## config.mk

```make
export PLATFORM = ihp-sg13g2
export DESIGN_NAME = cache_tag_array
export DESIGN_NICKNAME = d
export VERILOG_FILES = /design/src/rtl/cache_tag_array.sv
export SDC_FILE = /design/constraint.sdc
export NUM_CORES = 1
export LEC_CHECK = 0
export ABC_AREA = 1
export BUFFER_PORTS_ARGS = -buffer_cell sg13g2_buf_2
export CORE_AREA = 22 22 296 299
export DETAILED_ROUTE_END_ITERATION = 8
export DIE_AREA = 0 0 318 321
export PLACE_DENSITY_LB_ADDON = 0.25
export REMOVE_ABC_BUFFERS = 1
export SKIP_CTS_REPAIR_TIMING = 1
export SLEW_MARGIN = 5
export SYNTH_ARGS = -nofsm -noshare
export SYNTH_HDL_FRONTEND = slang
export SYNTH_SLANG_ARGS = --single-unit
```

## constraint.sdc

```tcl
create_clock -name clk -period 1.24 [get_ports clk]
set_clock_uncertainty 0.15 [all_clocks]
set_input_delay 0.124 -clock clk [delete_from_list [all_inputs] [get_ports clk]]
set_output_delay 0.124 -clock clk [all_outputs]
set_load 0.005 [all_outputs]
```

## src/rtl/cache_tag_array.sv

```systemverilog
// Tag/valid/dirty store with a registered read port, one write port and a flush engine.
// Optional same-cycle write-to-read forwarding under `TAG_ARRAY_BYPASS_EN.
module cache_tag_array #(
  parameter int ADDR_WIDTH = 3,
  parameter int DATA_WIDTH = 24
) (
  input  logic                  clk,
  input  logic                  rst,
  input  logic                  rd_en,
  input  logic [ADDR_WIDTH-1:0] raddr,
  output logic [DATA_WIDTH-1:0] rdata,
  output logic                  rvalid,
  output logic                  rdirty,
  input  logic                  wen,
  input  logic [ADDR_WIDTH-1:0] waddr,
  input  logic [DATA_WIDTH-1:0] wdata,
  input  logic                  wdirty,
  input  logic                  flush_req,
  output logic                  flush_busy,
  output logic                  flush_done,
  output logic                  fl_valid,
  input  logic                  fl_ready,
  output logic [ADDR_WIDTH-1:0] fl_addr,
  output logic [DATA_WIDTH-1:0] fl_data
);

  localparam int DEPTH = 2 ** ADDR_WIDTH;
  localparam logic [ADDR_WIDTH-1:0] LAST = ADDR_WIDTH'(DEPTH - 1);

  typedef enum logic [1:0] {IDLE, SCAN, EMIT, DONE} state_t;

  state_t                state_q, state_d;
  logic [ADDR_WIDTH-1:0] idx_q, idx_d;
  logic [DEPTH-1:0]      valid_q, valid_d;
  logic [DEPTH-1:0]      dirty_q, dirty_d;
  logic [DATA_WIDTH-1:0] tag_q [DEPTH];
  logic [DATA_WIDTH-1:0] rdata_q, rdata_d;
  logic                  rvalid_q, rvalid_d;
  logic                  rdirty_q, rdirty_d;
  logic                  wr_acc;

  // Writes are locked out for the whole flush so the walk never races the controller.
  assign wr_acc = wen && (state_q == IDLE);

  always_comb begin
    state_d = state_q;
    idx_d   = idx_q;
    valid_d = valid_q;
    dirty_d = dirty_q;
    if (wr_acc) begin
      valid_d[waddr] = 1'b1;
      dirty_d[waddr] = wdirty;
    end
    case (state_q)
      IDLE: begin
        if (flush_req) begin
          idx_d   = '0;
          state_d = SCAN;
        end
      end
      SCAN: begin
        if (valid_q[idx_q] && dirty_q[idx_q]) begin
          state_d = EMIT;
        end else begin
          valid_d[idx_q] = 1'b0;
          if (idx_q == LAST) state_d = DONE;
          else               idx_d   = idx_q + 1'b1;
        end
      end
      EMIT: begin
        if (fl_ready) begin
          valid_d[idx_q] = 1'b0;
          dirty_d[idx_q] = 1'b0;
          if (idx_q == LAST) begin
            state_d = DONE;
          end else begin
            idx_d   = idx_q + 1'b1;
            state_d = SCAN;
          end
        end
      end
      DONE:    state_d = IDLE;
      default: state_d = IDLE;
    endcase
  end

  always_comb begin
    rdata_d  = rdata_q;
    rvalid_d = rvalid_q;
    rdirty_d = rdirty_q;
    if (rd_en) begin
`ifdef TAG_ARRAY_BYPASS_EN
      if (wr_acc && (waddr == raddr)) begin
        rdata_d  = wdata;
        rvalid_d = 1'b1;
        rdirty_d = wdirty;
      end else begin
        rdata_d  = tag_q[raddr];
        rvalid_d = valid_q[raddr];
        rdirty_d = valid_q[raddr] & dirty_q[raddr];
      end
`else
      rdata_d  = tag_q[raddr];
      rvalid_d = valid_q[raddr];
      rdirty_d = valid_q[raddr] & dirty_q[raddr];
`endif
    end
  end

  always_ff @(posedge clk or posedge rst) begin
    if (rst) begin
      state_q  <= IDLE;
      idx_q    <= '0;
      valid_q  <= '0;
      dirty_q  <= '0;
      rdata_q  <= '0;
      rvalid_q <= 1'b0;
      rdirty_q <= 1'b0;
    end else begin
      state_q  <= state_d;
      idx_q    <= idx_d;
      valid_q  <= valid_d;
      dirty_q  <= dirty_d;
      rdata_q  <= rdata_d;
      rvalid_q <= rvalid_d;
      rdirty_q <= rdirty_d;
    end
  end

  // Tag storage carries no reset; validity lives in valid_q.
  always_ff @(posedge clk) begin
    if (wr_acc) tag_q[waddr] <= wdata;
  end

  assign rdata      = rdata_q;
  assign rvalid     = rvalid_q;
  assign rdirty     = rdirty_q;
  assign flush_busy = (state_q != IDLE);
  assign flush_done = (state_q == DONE);
  assign fl_valid   = (state_q == EMIT);
  assign fl_addr    = idx_q;
  assign fl_data    = tag_q[idx_q];

endmodule

```

# ---- Word-level counts from Yosys, hierarchy flattened
# Memories as Yosys holds them, arrays and structs flattened. A register that Yosys moved wholly into a read port is not among the register bits.
# Index checks and enable logic that the tools add are counted.
dict set report totals {
  elab_cells 68
  memories 1
  latch_bits 0
  ram_bits 192
  mem_bits_ro 0
  inputBits 37
  ff_bits 23
}
# name words width rd rd_clocked_by_memory_dff write_ports line
set memory_table {}
lappend memory_table {tag_q 8 24 2 1 1 36} ;# logic [DATA_WIDTH-1:0] tag_q [DEPTH];
dict set report op_classes {
  div_mod_pow 0
  eq_ne 8
  reduce_logical 9
  muxes 33
  magnitude_cmp 5
  shift 0
  add_sub_neg 1
  mul 0
  n_bitwise 5
}
# op n
set op_table {}
lappend op_table {{$mux W8} 6}
lappend op_table {{$and A8 B8 Y8} 2}
lappend op_table {{$pmux W8 S2} 1}
lappend op_table {{$bmux W1 S3} 4}
lappend op_table {{$lt A3 B4 Y1 const B} 3}
lappend op_table {{$mux W3} 4}
lappend op_table {{$mux W2} 5}
lappend op_table {{$pmux W3 S3} 1}
lappend op_table {{$bwmux W8} 1}
lappend op_table {{$mux W1} 8}
lappend op_table {{$not A8 Y8} 1}
lappend op_table {{$or A8 B8 Y8} 1}
lappend op_table {{$pmux W2 S4} 1}
lappend op_table {{$demux W1 S3} 2}
lappend op_table {{$ge A3 B1 Y1 const B} 2}
lappend op_table {{$eq A2 B2 Y1 const B} 2}
lappend op_table {{$logic_and A1 B1 Y1} 4}
lappend op_table {{$ne A2 B2 Y1 const B} 2}
lappend op_table {{$reduce_and A4 Y1} 1}
lappend op_table {{$add A3 B1 Y3 const B} 1}
lappend op_table {{$eq A3 B3 Y1 const B} 1}
lappend op_table {{$ne A3 B3 Y1 const B} 1}
lappend op_table {{$reduce_and A3 Y1} 1}
lappend op_table {{$reduce_bool A3 Y1} 1}
lappend op_table {{other kinds (5)} 5}

# ---- Longest topological paths before layout
# Gate-level depths: netlist (run 1).
dict set report logic_depth {
  ltp_word 9
  depth_mapped 14
  depth_no_buf 12
}

# ---- Worst setup path after synthesis (run 1)
# Ideal clock, no wire load.
dict set report synth_timing {
  path_type {reg2reg}
  start {reg idx_q[1] (netlist: fl_addr[1])}
  end {reg idx_q[2] (netlist: fl_addr[2])}
  arrival_time_ns 0.962
  required_time_ns 0.971
  n_path_buf 2
  setup_time_ns 0.119
  synth_period_minus_slack_ns 1.231
  slack_ns 0.009
  stages_incl_launch_ff 15
  path_cell_list {dfrbpq_1 -> buf_8 -> nand2_2 -> nor2_2 -> buf_8 -> nand2_2 -> nand2_1 -> nor2_2 -> nand2_2 -> nand2_2 -> nand2_2 -> nand2_2 -> nand2_2 -> nand2_1 -> nand2_1}
}
dict set report synth_between {
  elab_chain_len 5
  elab_cells_between_ends 13
}
# item line
set synth_lines {}
lappend synth_lines {{start: declaration} 33} ;# logic [ADDR_WIDTH-1:0] idx_q, idx_d;
lappend synth_lines {{start signal: assignment} 121} ;# idx_q <= idx_d;
lappend synth_lines {{$bmux W1 S3} 62} ;# if (valid_q[idx_q] && dirty_q[idx_q]) begin
lappend synth_lines {{$mux W1 (not written as such)} 62}
lappend synth_lines {{$logic_and A1 B1 Y1} 62}
lappend synth_lines {{$ne A2 B2 Y1 (no source line)} n/a}
lappend synth_lines {{$reduce_and A4 Y1 (no source line)} n/a}
# Several ways; a longest one is shown, not always the timed one. The select of a mux whose other input is x is not followed.
# A chain may end at the register's enable or synchronous reset.

# ---- Worst setup path after layout (run 1)
dict set report layout_timing {
  start {reg idx_q[2] (netlist: fl_addr[2])}
  end {out fl_data[23]}
}
dict set report layout_between {
  elab_chain_len 1
}
# item line
set layout_lines {}
lappend layout_lines {{$mem_v2 Z8 W24} n/a}
lappend layout_lines {{end: declaration} 24} ;# output logic [DATA_WIDTH-1:0] fl_data
# Every way passes these cells.

==> qor.yml, run 1 <==
status: "finished, violations left"
failed_checks: "setup timing"
fp.dieArea_sq_um: 102000
clock_path_buffers: 3
cts_tree: "built"
synth_top_area_frac: 0.526
synth-main-ff-cell: "sg13g2_dfrbpq_1"
clk-insertion-delay-late_ns: 0.30
hold_class: "input port to flip-flop"
layout.nets: 2047
detailedPlace.worstSlack_ns: -0.179
timing.critical_path.arrival_ns: 1.35
power.static_leakage_nw: 3000
cellPowerDensity_nw_per_um2: 1010
synthToLayoutAreaGrowth_pct: 40.1
setup_total_negative_slack_ns: -10.98
critical_path.startpoint_type: "flip-flop"
synthTopCellsByArea: "sg13g2_dfrbpq_1 (53%), sg13g2_o21ai_1 (13%), sg13g2_nand2_1 (7.2%)"
route.vias.total: 12100
cell_area_after_synthesis_sq_um: 22300
sink_count: 239
route.detailed.vias_per_inst: 6.00
finalHoldViolCount: 0
crit_start: "fl_addr[2]"
drt.antenna.violating_nets: 0
cts.root.buffer_cell: "sg13g2_buf_8"
timing_worst_slew_pin_value_ns: 0.239
placementRows: 73
grt_setup_unrepaired: "true"
final_cell_area_sq_um: 31200
gpl.final_weighted_congestion: 0.503
r2r_slack_ns: -0.20
cts-buffers-inserted: 39
post_dp_cell_area_sq_um: 26800
setup_viol: 64
worst-r2r-cell-count: 11
drtPass1Iterations: 4
synth_top_cell_by_area: "sg13g2_dfrbpq_1"
rr_endpoint: "valid_q[2]"
floorplan.die.width_um: 318
period_share: 1.31
drive_above_1_share: 0.209
dp_hpwl_mm: 45.6
grt.overflow.total: 0
avgSynthCellArea_sq_um: 15.0
initial_core_util: 0.295
finalWorstSetupSlack_ns: -0.388
yosys.cell_count.top_type: "sg13g2_o21ai_1"
first_global_vias: 11900
antennaDiodeCount: 0
synthCells: 1487
timing.slew.headroom: 0.905
first_pass_grt_wire_length_mm: 87.9
number_of_different_library_cells_in_the_post_synthesis_netlist: 25
ys_ff_latch: 239
routed_wl_mm: 59.7
worst_setup_hold_path_clk_slew_ns: 0.03
cts.htree.levels: 3
die_h_um: 321
p_total_w: 0.0314
ys_top_cells_by_count: "sg13g2_o21ai_1 (323), sg13g2_dfrbpq_1 (239), sg13g2_nand2_1 (220)"
timing.hold.ws_ns: 0.0103
groute.usage.overall: 0.0748
number_of_antenna_violations_at_the_first_check_in_global_routing: 0
tapCellCount: 0
io_buffer_count: 92
power.ir.vdd_worst_v: 0.0230
grt_start_max_net_pins: 9
core_region_area_sq_um: 75500
critical_path_start_end_classification: "flip-flop to primary output"
remaining_drc_errors: 0
n_fill_cell: 4661
cp_data_required_time_ns: 0.97
cp_max_fo: 8
timing_limited_maximum_frequency_mhz: 614
ioPinCount: 93
first_iter_violations: 637
worst_setup_path_end_kind: "primary output"
synth_sequential_area_ratio: 0.526
worst_r2r_startpoint: "fl_addr[1]"
timing.final.max_slew_violations: 0
avgRoutedWirePerCell_um: 29.7
cap_violations: 0
setup.worst_path.end: "fl_data[23]"
fin_crit_ns: 1.63
fanout_violations: 0
synth_warnings: 1
## critical path, stage by stage (launching register included)
cell             delay (ns)
sg13g2_dfrbpq_2        0.20
sg13g2_buf_8           0.09
sg13g2_nor2b_2         0.12
sg13g2_buf_8           0.11
sg13g2_buf_2           0.09
sg13g2_a22oi_1         0.08
sg13g2_nand4_1         0.17
sg13g2_buf_2           0.12
sg13g2_buf_2           0.08
## layout make-up
cell class / count / area [sq um] / area share
Inverter: 179 / 998 / 0.0320
Clock buffer: 41 / 1660 / 0.0533
Tie cell: 192 / 1390 / 0.0447
Multi-Input combinational cell: 948 / 8680 / 0.278
Timing Repair Buffer: 411 / 6740 / 0.216
Clock inverter: 1 / 5.44 / 0.000175
Sequential cell: 239 / 11700 / 0.376
## report_power, final
group          switching [W]  internal, W  total (W)
combinational        0.00393      0.00365    0.00759
sequential           0.00196       0.0152     0.0172
clock                0.00238      0.00428    0.00666
total                0.00827       0.0232     0.0314
## cell families (layout without fill, tap and decap cells)
logic type      count (synthesis)  in the layout  synth area share
other cells                     1            192          0.000326
compound gates                544            544             0.232
flops                         239            239             0.526
buf+inv                       299            632            0.0928
simple gates                  404            404             0.149
## routing by layer
metal / global-route usage / up-vias / wire, um
Metal5: 0 / - / 0
Metal2: 0.172 / 5558 / 29000
Metal1: - / 6138 / -
Metal4: 0.00126 / 0 / 2330
Metal3: 0.130 / 377 / 28400
## how the worst min path moves through the flow
| stage | end | depth (start not counted) | slack, ns | startpoint |
|---|---|---|---|---|
| after floorplan | rdata[0] | 1 | 0.05 | rd_en |
| after global placement | rdata[17] | 2 | 0.13 | rdata[17] |
| after detailed placement | rdirty | 2 | 0.13 | rdirty |
| after CTS | state_q[1] | 3 | -0.14 | fl_ready |
| after global routing | tag_q[1][9] | 3 | -0.0007 | wdata[9] |
| final | tag_q[4][11] | 3 | 0.01 | wdata[11] |
## stage by stage
stage	util	std cells
after floorplan	-	1558
after global placement	0.355	1920
after detailed placement	0.355	1922
after CTS	0.377	1964
after global routing	0.413	2011
final	0.413	2011
## placed cells by master, fill, tap and decap left out
cell / count
sg13g2_tiehi: 192
sg13g2_buf_8: 86
sg13g2_nor2_2: 8
sg13g2_a22oi_1: 101
sg13g2_or2_1: 1
sg13g2_nand3_1: 91
sg13g2_inv_2: 10
sg13g2_buf_2: 140
sg13g2_a21oi_1: 112
sg13g2_nand3b_1: 3
sg13g2_nand4_1: 24
sg13g2_o21ai_1: 323
sg13g2_nand2_2: 60
sg13g2_nor2b_2: 3
sg13g2_nand2b_1: 5
sg13g2_buf_16: 83
sg13g2_a221oi_1: 8
sg13g2_dlygate4sd3_1: 15
sg13g2_nor3_2: 3
sg13g2_nor2_1: 26
sg13g2_inv_1: 169
sg13g2_dfrbpq_2: 3
sg13g2_nor2b_1: 4
sg13g2_nand2_1: 173
sg13g2_dfrbpq_1: 236
sg13g2_buf_4: 23
sg13g2_inv_4: 1
sg13g2_buf_1: 105
sg13g2_nor3_1: 3
## sequential cells by signal, indices dropped and copies added, names as in the netlist
name / flops
dirty_q: 8
fl_addr: 3
valid_q: 8
rdata: 24
rdirty: 1
state_q: 2
rvalid: 1
tag_q: 192
Power figures use the tool's default switching activity.
==> run 2: changes to the inputs <==
--- a/config.mk
+++ b/config.mk
@@ -13,6 +13,7 @@
 export PLACE_DENSITY_LB_ADDON = 0.25
 export REMOVE_ABC_BUFFERS = 1
 export SKIP_CTS_REPAIR_TIMING = 1
+export SKIP_LAST_GASP = 1
 export SLEW_MARGIN = 5
 export SYNTH_ARGS = -nofsm -noshare
 export SYNTH_HDL_FRONTEND = slang
==> run 2 against run 1 <==
The flow still finishes with violations (setup timing). Combinational power barely moved. Wire length shrank 0.13%. Design area fell by 0.24%. Register-to-register slack is essentially flat. Sequential power hardly changed. Clock-buffer cell count stayed put. Cell count unchanged. Total power is 0.10% lower. First-iteration DRC count grew 0.47%. Die area unchanged. Via count hardly changed. Sequential cell count did not move. Largest power group unchanged.
==> qor.yml, run 2 (synthesis gave the netlist of run 1 again) <==
antennaDiodeCount: 0  # unchanged
critical_path.startpoint_type: "flip-flop"
route.vias.total: 12100  # -0.083%
cts.htree.levels: 3  # unchanged
timing_limited_maximum_frequency_mhz: 604  # -1.6%
layout.nets: 2047  # unchanged
timing.critical_path.arrival_ns: 1.38  # +0.03 ns
initial_core_util: 0.295  # unchanged
avgRoutedWirePerCell_um: 29.6  # -0.13%
area_taken_by_multi_input_logic_gates_sq_um: 8660  # -0.17%
status: "finished, violations left"
cp_max_fo: 8  # unchanged
leading_cell_types_in_the_layout_fill_and_taps_excluded: "sg13g2_o21ai_1 (323), sg13g2_dfrbpq_1 (236), sg13g2_tiehi (192)"
ioPinCount: 93  # unchanged
timing.slew.headroom: 0.902  # -0.00285
finalHoldViolCount: 0  # unchanged
first_global_vias: 11900  # unchanged
cts-buffers-inserted: 39  # unchanged
number_of_antenna_violations_at_the_first_check_in_global_routing: 0  # unchanged
cts_tree: "built"
synthToLayoutAreaGrowth_pct: 39.8
max_reg_flops: 192  # unchanged
worst_setup_hold_path_clk_slew_ns: 0.03  # about the same
min_path_cells: 3  # unchanged
io_buffer_count: 92  # unchanged
cp_data_required_time_ns: 0.97  # about the same
worst_setup_path_end_kind: "primary output"
core_region_area_sq_um: 75500  # unchanged
power.ir.vdd_worst_v: 0.0225  # -2.1%
final_cell_area_sq_um: 31100  # -0.24%
fin_crit_ns: 1.65  # +0.0271 ns
ff_latch_area_sq_um: 11700  # unchanged
largest-register: "tag_q"
finalWorstSetupSlack_ns: -0.415  # -0.0271 ns
post_dp_cell_area_sq_um: 26800  # unchanged
gpl.final_weighted_congestion: 0.503  # unchanged
most_common_library_cell_in_the_layout_ignoring_fill_and_taps: "sg13g2_o21ai_1"
grt_setup_unrepaired: "true"
fp.dieArea_sq_um: 102000  # unchanged
path_cells: "buf_8, nor2b_2, buf_8, buf_2, a22oi_1, nand4_1, buf_2, buf_2"
placed_cells_incl_taps: 1922  # unchanged
fin_cells: 2011  # unchanged
slowest_library_cell_on_the_worst_path: "sg13g2_dfrbpq_2"
crit_path_max_incr_delay_ns: 0.20  # about the same
first_iter_violations: 640  # +0.47%
remaining_drc_errors: 0  # unchanged
sink_count: 239  # unchanged
dp_hpwl_mm: 45.6  # unchanged
grt.overflow.total: 0  # unchanged
first_pass_grt_wire_length_mm: 87.9  # unchanged
grt_start_max_net_pins: 9  # unchanged
tapCellCount: 0  # unchanged
timing_worst_slew_pin_value_ns: 0.246  # +0.00715 ns
timing.critical_path.mode_cell: "sg13g2_buf_2"
clock_path_buffers: 3  # unchanged
drtPass1Iterations: 5  # +1
routed_wl_mm: 59.6  # -0.13%
critical_path_depth: 8  # unchanged
timing.hold.ws_ns: 0.00463  # -0.00569 ns
placementRows: 73  # unchanged
route.detailed.vias_per_inst: 6.00  # about the same
floorplan.die.width_um: 318  # unchanged
drive_above_1_share: 0.204  # -0.00497
worst-r2r-cell-count: 11  # unchanged
crit_family: "buffers and inverters"
groute.usage.overall: 0.0748  # unchanged
drt.antenna.violating_nets: 0  # unchanged
timing.final.max_slew_violations: 0  # unchanged
die_h_um: 321  # unchanged
power.static_leakage_nw: 3000  # about the same
critPathBufInv: 5  # unchanged
period_share: 1.33  # +0.0219
clk-insertion-delay-late_ns: 0.30  # about the same
cap_violations: 0  # unchanged
n_fill_cell: 4676  # +0.32%
cellPowerDensity_nw_per_um2: 1010  # +0.14%
hold_class: "input port to flip-flop"
fanout_violations: 0  # unchanged
setup_viol: 56  # -13%
failed_checks: "setup timing"
cts.root.buffer_cell: "sg13g2_buf_8"
critical_path_start_end_classification: "flip-flop to primary output"
run 2: cell types whose count changed in the layout (fill, tap and decap cells not counted):
cell and change:
sg13g2_buf_1 +5, sg13g2_inv_2 -1, sg13g2_buf_16 -1, sg13g2_buf_8 -1, sg13g2_nand2_1 +4, sg13g2_nand2_2 -4
sg13g2_inv_1 +1, sg13g2_buf_2 -3
run 2: worst paths after layout:
kind / startpoint / endpoint / slack (ns)
hold reg to reg: rdata[21] / rdata[21] / 0.14
setup reg to reg: fl_addr[1] / valid_q[2] / -0.21
max in group asynchronous: rst / rdata[5] / 0.26
setup / recovery: fl_addr[2] / fl_data[23] / -0.41
min in group asynchronous: rst / state_q[1] / 0.38
hold / removal: wdata[9] / tag_q[6][9] / 0.005
run 2: layout make-up:
type                       count  share of cell area
multi-input combinational    948               0.278
clock buffer                  41              0.0535
timing repair buffer         411               0.215
tie                          192              0.0448
inverter                     179              0.0320
clock inverter                 1            0.000175
sequential                   239               0.376
run 2: metal layers:
layer | vias up | wire [um] | global-route usage
Metal1 | 6139 | - | -
Metal2 | 5555 | 29000 | 0.172
Metal3 | 367 | 28400 | 0.130
Metal4 | 2 | 2240 | 0.00126
Metal5 | - | 14 | 0
run 2: worst min-delay path: cells and delay by family:
family                 cells  cell delay, ns
buffers and inverters      2            0.20
AO/OA/AOI/OAI              1            0.09
run 2: stage by stage:
stage,total power [W],setup WS (ns),TNS (ns),util
after CTS,0.0309,-0.516,-15.05,0.377
final,0.0314,-0.415,-10.80,0.412
after floorplan,0.0200,-0.892,-193.72,-
after global routing,0.0330,-0.526,-22.57,0.412
after global placement,0.0240,-0.195,-4.77,0.355
after detailed placement,0.0242,-0.179,-6.38,0.355
run 2: where the power goes:
part	total, W	switching [W]	internal (W)
sequential	0.0172	0.00196	0.0152
clock	0.00666	0.00238	0.00428
combinational	0.00756	0.00393	0.00362
total	0.0314	0.00827	0.0231
==> run 3: changes to the inputs <==
--- a/config.mk
+++ b/config.mk
@@ -8,6 +8,7 @@
 export ABC_AREA = 1
 export BUFFER_PORTS_ARGS = -buffer_cell sg13g2_buf_2
 export CORE_AREA = 22 22 296 299
+export CTS_BUF_LIST = sg13g2_buf_2
 export DETAILED_ROUTE_END_ITERATION = 8
 export DIE_AREA = 0 0 318 321
 export PLACE_DENSITY_LB_ADDON = 0.25
==> run 3 against run 2 <==
The flow finishes with violations (fanout limit, setup timing). Wire length increased by 1.4%. Hold slack improved by 0.055 ns. Largest power group unchanged. Design area is 0.13% lower. Register-to-register slack about the same. Non-clock buffer count is 30 higher. Total power down 9.3%. Global-route usage is 0.086 points higher.
==> qor.yml, run 3 (synthesis gave the netlist of run 1 again) <==
placementRows: 73  # unchanged
wl_metal4_mm: 2.39  # +6.6%
critPathBufInv: 5  # unchanged
die_h_um: 321  # unchanged
detailedPlace.worstSlack_ns: -0.179  # unchanged
routed_wl_mm: 60.5  # +1.4%
ioPinCount: 93  # unchanged
crit_path_max_incr_delay_ns: 0.24  # +0.04 ns
worst_setup_hold_path_clk_slew_ns: 0.06  # +0.03 ns
timing.final.max_slew_violations: 0  # unchanged
timing.hold.ws_ns: 0.0595  # +0.0549 ns
number_of_antenna_violations_at_the_first_check_in_global_routing: 1  # +1
min_path_cells: 4  # +1
hp-start: "fl_ready"
cts-buffers-inserted: 77  # +97%
tapCellCount: 0  # unchanged
area_taken_by_multi_input_logic_gates_sq_um: 8600  # -0.67%
leading_cell_types_in_the_layout_fill_and_taps_excluded: "sg13g2_o21ai_1 (323), sg13g2_dfrbpq_1 (234), sg13g2_buf_2 (216)"
period_share: 1.49  # +0.153
ff_latch_area_sq_um: 11700  # about the same
synthToLayoutAreaGrowth_pct: 39.6
placed_cells_incl_taps: 1922  # unchanged
most_common_library_cell_in_the_layout_ignoring_fill_and_taps: "sg13g2_o21ai_1"
layout.nets: 2115  # +3.3%
remaining_drc_errors: 0  # unchanged
drive_above_1_share: 0.214  # +0.0100
whs_endpoint: "state_q[1]"
route.detailed.vias_per_inst: 5.83  # -2.8%
r2r_slack_ns: -0.21  # about the same
fp.dieArea_sq_um: 102000  # unchanged
cap_violations: 0  # unchanged
rr_endpoint: "valid_q[2]"
largest-register: "tag_q"
first_global_vias: 12100  # +1.7%
power.static_leakage_nw: 2980  # -0.57%
antennaDiodeCount: 0  # unchanged
critical_path.startpoint_type: "flip-flop"
max_reg_flops: 192  # unchanged
timing.critical_path.mode_cell: "sg13g2_buf_2"
power.ir.vdd_worst_v: 0.0149  # -34%
worst_setup_path_end_kind: "primary output"
n_fill_cell: 4713  # +0.79%
failed_checks: "fanout limit, setup timing"
cellPowerDensity_nw_per_um2: 916  # -9.2%
status: "finished, violations left"
initial_core_util: 0.295  # unchanged
drtPass1Iterations: 5  # unchanged
fin_cells: 2113  # +5.1%
timing_limited_maximum_frequency_mhz: 542  # -10%
path_cells: "inv_2, nor3_1, buf_8, buf_1, a22oi_1, nand4_1, buf_2, buf_2"
first_pass_grt_wire_length_mm: 88.6  # +0.80%
core_region_area_sq_um: 75500  # unchanged
clock_path_buffers: 3  # unchanged
dp_hpwl_mm: 45.6  # unchanged
floorplan.die.width_um: 318  # unchanged
worst-r2r-cell-count: 11  # unchanged
wirelength_metal2_mm: 29.4  # +1.5%
critical_path_start_end_classification: "flip-flop to primary output"
cts.root.buffer_cell: "sg13g2_buf_2"
gpl.final_weighted_congestion: 0.503  # unchanged
cts.htree.levels: 4  # +1
grt.overflow.total: 0  # unchanged
route.vias.total: 12300  # +2.2%
sink_count: 239  # unchanged
drt.antenna.violating_nets: 0  # unchanged
p_total_w: 0.0285  # -9.3%
cp_data_required_time_ns: 0.97  # about the same
grt_start_max_net_pins: 17  # +8
fanout_violations: 1  # +1
crit_family: "buffers and inverters"
timing.slew.headroom: 0.901  # about the same
cts_tree: "built"
cp_max_fo: 8  # unchanged
timing_worst_slew_pin_value_ns: 0.247  # +0.00117 ns
clk-insertion-delay-late_ns: 0.50  # +0.20 ns
wl_metal3_mm: 28.6  # +0.91%
first_iter_violations: 628  # -1.9%
finalHoldViolCount: 0  # unchanged
setup_viol: 116  # +110%
grt_setup_unrepaired: "true"
io_buffer_count: 92  # unchanged
hold_class: "input port to flip-flop"
groute.usage.overall: 0.0757  # +0.000859
finalWorstSetupSlack_ns: -0.605  # -0.190 ns
fin_crit_ns: 1.85  # +0.190 ns
timing.critical_path.arrival_ns: 1.57  # +0.19 ns
worst_r2r_startpoint: "fl_addr[1]"
slowest_library_cell_on_the_worst_path: "sg13g2_dfrbpq_2"
avgRoutedWirePerCell_um: 28.6  # -3.5%
==> run 3: worst min-delay path, cell delays in order <==
cell                  delay (ns)
sg13g2_dlygate4sd3_1        0.34
sg13g2_buf_2                0.08
sg13g2_nand2b_1             0.08
sg13g2_nand2_1              0.05
==> run 3: per-layer routing <==
layer / share of wire / GRT usage
Metal5: 0.00050 / 0
Metal4: 0.039 / 0.00122
Metal3: 0.47 / 0.132
Metal2: 0.49 / 0.174
==> run 3: report_power, final <==
part	switching, W	internal, W
logic	0.00400	0.00391
registers	0.00192	0.0151
clock network	0.00213	0.00137
==> run 3: area by class of cell <==
class,instances,area share
multi-input cells,948,0.277
flip-flops and latches,239,0.377
inverters,179,0.0325
clock inverters,33,0.00619
repair buffers,441,0.239
clock buffers,81,0.0236
tie cells,192,0.0448
==> run 3: per-stage QoR <==
step                utilization  cell area [sq um]  TNS [ns]
floorplan                     -              22600   -193.72
global placement          0.355              26800     -4.77
detailed placement        0.355              26800     -6.38
CTS                       0.367              27700    -20.72
global route              0.412              31100    -35.33
finish                    0.412              31100    -17.40
==> run 3: how the worst max path moves through the flow <==
stage | start | endpoint | slack, ns | depth (start not counted)
finish | fl_addr[0] | fl_data[23] | -0.61 | 8
global route | fl_addr[1] | fl_data[4] | -0.79 | 9
CTS | fl_addr[1] | fl_data[4] | -0.74 | 7
detailed placement | fl_addr[1] | valid_q[5] | -0.18 | 9
global placement | fl_addr[1] | fl_data[4] | -0.19 | 9
floorplan | state_q[0] | valid_q[5] | -0.89 | 5
